`src/rtl/pc_fetch.sv`:
```
// Fetch-stage controller: owns the PC, runs the imem request/ready handshake,
// holds the fetched word for decode and counts completed advances.
module pc_fetch #(
  parameter logic [31:0] RESET_PC   = 32'h0040_0000,
  parameter logic [31:0] EXC_VECTOR = 32'h0000_0004
) (
  input  logic        clk,
  input  logic        rst_n,
  input  logic [31:0] npc_in,
  output logic [31:0] pc_out,
  input  logic        branch_take,
  input  logic [31:0] branch_target,
  input  logic        jump_take,
  input  logic [31:0] jump_target,
  input  logic        exc_take,
  input  logic        eret_take,
  input  logic [31:0] epc_in,
  input  logic        stall,
  output logic        imem_req,
  output logic [31:0] imem_addr,
  input  logic        imem_ready,
  input  logic [31:0] imem_rdata,
  output logic [31:0] instr_out,
  output logic        instr_valid,
  input  logic        instr_ack,
  output logic        addr_err,
  output logic [31:0] fetch_count
);

  typedef enum logic [1:0] {
    BOOT = 2'd0,
    REQ  = 2'd1,
    HOLD = 2'd2
  } state_t;

  state_t      state;
  state_t      state_next;
  logic        advance;
  logic        fetch_done;
  logic        redirect;
  logic        misaligned;
  logic [31:0] pc_sel;
  logic [31:0] pc_next;

  assign advance    = (state == HOLD) && instr_ack && !stall;
  assign fetch_done = (state == REQ) && imem_ready;

  assign imem_req    = (state == REQ);
  assign imem_addr   = pc_out;
  assign instr_valid = (state == HOLD);

  // The exception vector is trusted; only redirect targets are alignment-checked.
  always_comb begin
    pc_sel   = npc_in;
    redirect = 1'b0;
    if (exc_take) begin
      pc_sel = EXC_VECTOR;
    end else if (eret_take) begin
      pc_sel   = epc_in;
      redirect = 1'b1;
    end else if (jump_take) begin
      pc_sel   = jump_target;
      redirect = 1'b1;
    end else if (branch_take) begin
      pc_sel   = branch_target;
      redirect = 1'b1;
    end
  end

  assign misaligned = redirect && (pc_sel[1:0] != 2'b00);
  assign pc_next    = misaligned ? EXC_VECTOR : pc_sel;

  always_comb begin
    state_next = state;
    case (state)
      BOOT:    state_next = REQ;
      REQ:     if (imem_ready) state_next = HOLD;
      HOLD:    if (advance) state_next = REQ;
      default: state_next = BOOT;
    endcase
  end

  always_ff @(posedge clk or negedge rst_n) begin
    if (!rst_n) begin
      state <= BOOT;
    end else begin
      state <= state_next;
    end
  end

  // addr_err only rises on an advance, and the cycle after an advance is REQ,
  // so it naturally lasts exactly one cycle.
  always_ff @(posedge clk or negedge rst_n) begin
    if (!rst_n) begin
      pc_out      <= RESET_PC;
      instr_out   <= 32'h0;
      addr_err    <= 1'b0;
      fetch_count <= 32'h0;
    end else begin
      addr_err <= advance && misaligned;
      if (fetch_done) begin
        instr_out <= imem_rdata;
      end
      if (advance) begin
        pc_out      <= pc_next;
        fetch_count <= fetch_count + 32'd1;
      end
    end
  end

endmodule
```
`config.mk`:
```
export PLATFORM = asap7
export DESIGN_NAME = pc_fetch
export DESIGN_NICKNAME = d
export VERILOG_FILES = /design/src/rtl/pc_fetch.sv
export SDC_FILE = /design/constraint.sdc
export NUM_CORES = 1
export LEC_CHECK = 0
export BUFFER_PORTS_ARGS = -buffer_cell BUFx2_ASAP7_75t_R
export CELL_PAD_IN_SITES_DETAIL_PLACEMENT = 0
export CELL_PAD_IN_SITES_GLOBAL_PLACEMENT = 1
export CORE_MARGIN = 2
export CORE_UTILIZATION = 39
export CORNER = TC
export CTS_CLUSTER_DIAMETER = 5
export CTS_CLUSTER_SIZE = 24
export DETAILED_ROUTE_END_ITERATION = 12
export HOLD_SLACK_MARGIN = 5.0
export PLACE_DENSITY_LB_ADDON = 0.1
export SYNTH_ARGS = -nofsm -noshare
export SYNTH_HDL_FRONTEND = slang
export SYNTH_SLANG_ARGS = --single-unit
```
`constraint.sdc`:
```
# times in ps, capacitances in fF
create_clock -name clk -period 1050 [get_ports clk]
set_clock_uncertainty 10 [all_clocks]
set_input_delay 105 -clock clk [delete_from_list [all_inputs] [get_ports clk]]
set_output_delay 105 -clock clk [all_outputs]
set_load 1 [all_outputs]
```
==> impl_metrics.csv <==
group,metric,value,unit
synthesis,syn-cell-area,78.95,µm²
setup_path,worst_ep_arrival_time,528,ps
setup_path,cpMaxStageDelayCell,"AO221x1",
timing,setup_viol,0,
finish,drive_gt1_frac,0.4546,
finish,final_core_util,0.5289,
routing,route.m3.wl,1037,µm
global_routing,grt-ovfl-total,0,
clock_tree,cts_max_level,3,
power_and_ir_drop,seq_power_share,0.411,
setup_path,cp-end-kind,"flip-flop",
timing,period_minus_slack,493.5,ps
timing,clock.fmax,2026,MHz
clock_tree,clock_path_buffers,2,
synthesis,netlist_instances,557,
routing,drtPass1Iterations,4,
timing,finalHoldViolCount,0,
routing,wirelength,2427,µm
clock_tree,clkTransAtPathRegs,31,ps
power_and_ir_drop,p_per_area,3769,nW/µm²
floorplan,start_util,0.3975,
clock_tree,cts_setup_buffers,0,
placed_design,portBuffers,299,
routing,wl_per_cell,2.408,µm
synthesis,yosysSeqAreaShare,0.4753,
timing,max_slew_margin,0.1804,
global_routing,grt_pass1_wl,3585,µm
power_and_ir_drop,leakagePower,0.07033,µW
routing,drt-m2-wl,748,µm
finish,final_cell_mix,"299 x BUFx2, 102 x INVx1, 99 x DFFASRHQNx1, 99 x TIEHIx1, 40 x NOR2x1",
setup_path,max_stage_delay,118,ps
power_and_ir_drop,clock_power_share,0.159,
floorplan,die_h,18.23,µm
synthesis,synthTopCellsByArea,"DFFASRHQNx1 48%, BUFx2 6.0%, INVx1 5.7%, AO221x1 5.5%, NOR2x1 4.4%",
setup_path,critPathLaunchType,"primary input",
finish,final_common_cell,"BUFx2",
setup_path,worstPathCellList,"BUFx2 > INVx1 > AO21x1 > AOI221x1 > AO221x1 > AO32x1",
clock_tree,clock_latency,66,ps
power_and_ir_drop,switching_share,0.3614,
timing,period_share,0.4700,
run,cap_violations,0,
global_routing,grt_max_degree,52,
routing,drc_errors,0,
clock_tree,numClockSinks,99,
power_and_ir_drop,power_frac_comb,0.431,
setup_path,path_max_fanout,34,
routing,vias,6594,
placed_design,dpl.hpwl,1995,µm
status,status,"completed",
finish,fin_nets,1068,
routing,routed_via_density,6.542,
synthesis,synth_top_area_cell,"DFFASRHQNx1",
min_path,hold_class,"primary input to flip-flop",
routing,wl_m4,418,µm
synthesis,synth.distinct_cells,26,
clock_tree,cts_resized,0,
floorplan,io_pins,300,
floorplan,placementRows,52,
global_routing,grt_pass1_vias,6372,
setup_path,critPathKind,"primary input to flip-flop",
routing,drt_iter0_drc,171,
placed_design,gp_congestion,0.5707,
timing,tightest_slew,262.3,ps
synthesis,avgSynthCellArea,0.1417,µm²
power_and_ir_drop,p_switching,143.1,µW
clock_tree,numCtsBuffers,9,
timing,slew_violations,0,
floorplan,die_w,18.23,µm
power_and_ir_drop,ir_worst_vdd,1128,µV
floorplan,die_area,332.3,µm²
finish,diodes,0,
finish,syn_to_final_growth,33.07,%
clock_tree,cts-root-buf,"BUFx4",
finish,fillers,1133,
setup_path,crit_required,1085,ps
power_and_ir_drop,internal-power,252.8,µW
synthesis,yosysWarnings,1,
global_routing,grt_use_total,0.08673,
clock_tree,tritoncts,"built",
synthesis,synth-async-reset-ratio,1.000,
timing,hold_ws,35.71,ps
routing,ant_nets,0,
synthesis,synth_top_area_frac,0.4753,
synthesis,ys_ff_latch,99,
clock_tree,hold_buffers,0,
floorplan,core_region_area,198.6,µm²
timing,setup_tns,0,ps
timing,rsz0062_at_grt,"false",
synthesis,ys.flop_type,"DFFASRHQNx1",
==> state kept, by name (all words and copies together), names as in the netlist <==
signal,count
addr_err,1
state,2
instr_out,32
imem_addr,32
fetch_count,32
==> synthesized netlist by cell type, types with 3 or more instances <==
cell type    number
OR5x1             9
INVx1           102
AO21x1           36
OR4x1             8
OR3x1            19
OAI21x1           6
AND3x1            3
NOR2x1           40
AND2x2           10
XNOR2x1           8
DFFASRHQNx1      99
OR2x2            31
BUFx2            65
OA211x2          29
XNOR2x2          20
AO221x1          30
AO32x1           29
==> worst paths after layout <==
| kind | startpoint | to | slack [ps] | cells past startpoint |
|---|---|---|---|---|
| worst max-delay path | branch_take | imem_addr[28] | 556 | 6 |
| worst min-delay path | imem_ready | state[0] | 36 | 2 |
| worst max register to register | state[0] | imem_addr[30] | 614 | 4 |
| worst min register to register | imem_addr[0] | imem_addr[0] | 45 | 1 |
| max in group asynchronous | rst_n | imem_addr[22] | 791 | 2 |
| min in group asynchronous | rst_n | fetch_count[28] | 39 | 1 |
==> final cells by class <==
cell class | instances | area (µm²) | share of cell area
clock buffer | 11 | 1.166 | 0.01110
clock inverter | 5 | 0.7582 | 0.007216
inverter | 103 | 4.520 | 0.04302
multi-input combinational | 286 | 31.74 | 0.3021
sequential | 99 | 37.53 | 0.3572
tap | 104 | 3.033 | 0.02886
tie | 99 | 4.330 | 0.04122
timing repair buffer | 301 | 21.99 | 0.2093
==> logic make-up (layout without fill, tap and decap cells) <==
kind of cell           count (synthesis)  count (layout)  share of synthesized area
flip-flops                            99              99                     0.4753
AND/OR/NAND/NOR                      123             123                     0.1428
AO/OA/AOI/OAI                        135             135                     0.2009
other                                  1              99                  0.0005540
buffers and inverters                171             420                     0.1221
XOR/XNOR                              28              28                    0.05836
==> power groups by stage <==
stage,registers [µW],logic (µW),clock network [µW]
2_1_floorplan,164,110,0
3_3_place_gp,165,172,0
3_5_place_dp,166,173,0
4_1_cts,163,174,64.3
5_1_grt,165,182,67.2
6_report,163,170,62.8
==> critical path, delay by kind of cell <==
kind / cells / cell delay [ps]
AO/OA/AOI/OAI: 4 / 241
buffers and inverters: 2 / 165
==> metrics by stage <==
stage	std cells	setup WS [ps]	cell area (µm²)	power [µW]
CTS	1008	563.9	105.1	401.1
detailed placement	992	488.4	103.1	339.5
global placement	992	501.4	103.1	337.4
finish	1008	556.5	105.1	395.9
floorplan	655	688.7	83.24	273.6
global route	1008	540.3	105.1	414.0
==> routing by layer <==
metal | track usage | vias to the layer above | part of all wire
M6 | 0 | 0 | 0
M4 | 0.07019 | 187 | 0.17
M2 | 0.1605 | 3414 | 0.31
M5 | 0.04592 | 0 | 0.091
M1 | - | 2439 | -
M3 | 0.1564 | 554 | 0.43
M7 | 0 | - | 0
Note: power is estimated with default switching activity, not from simulation.
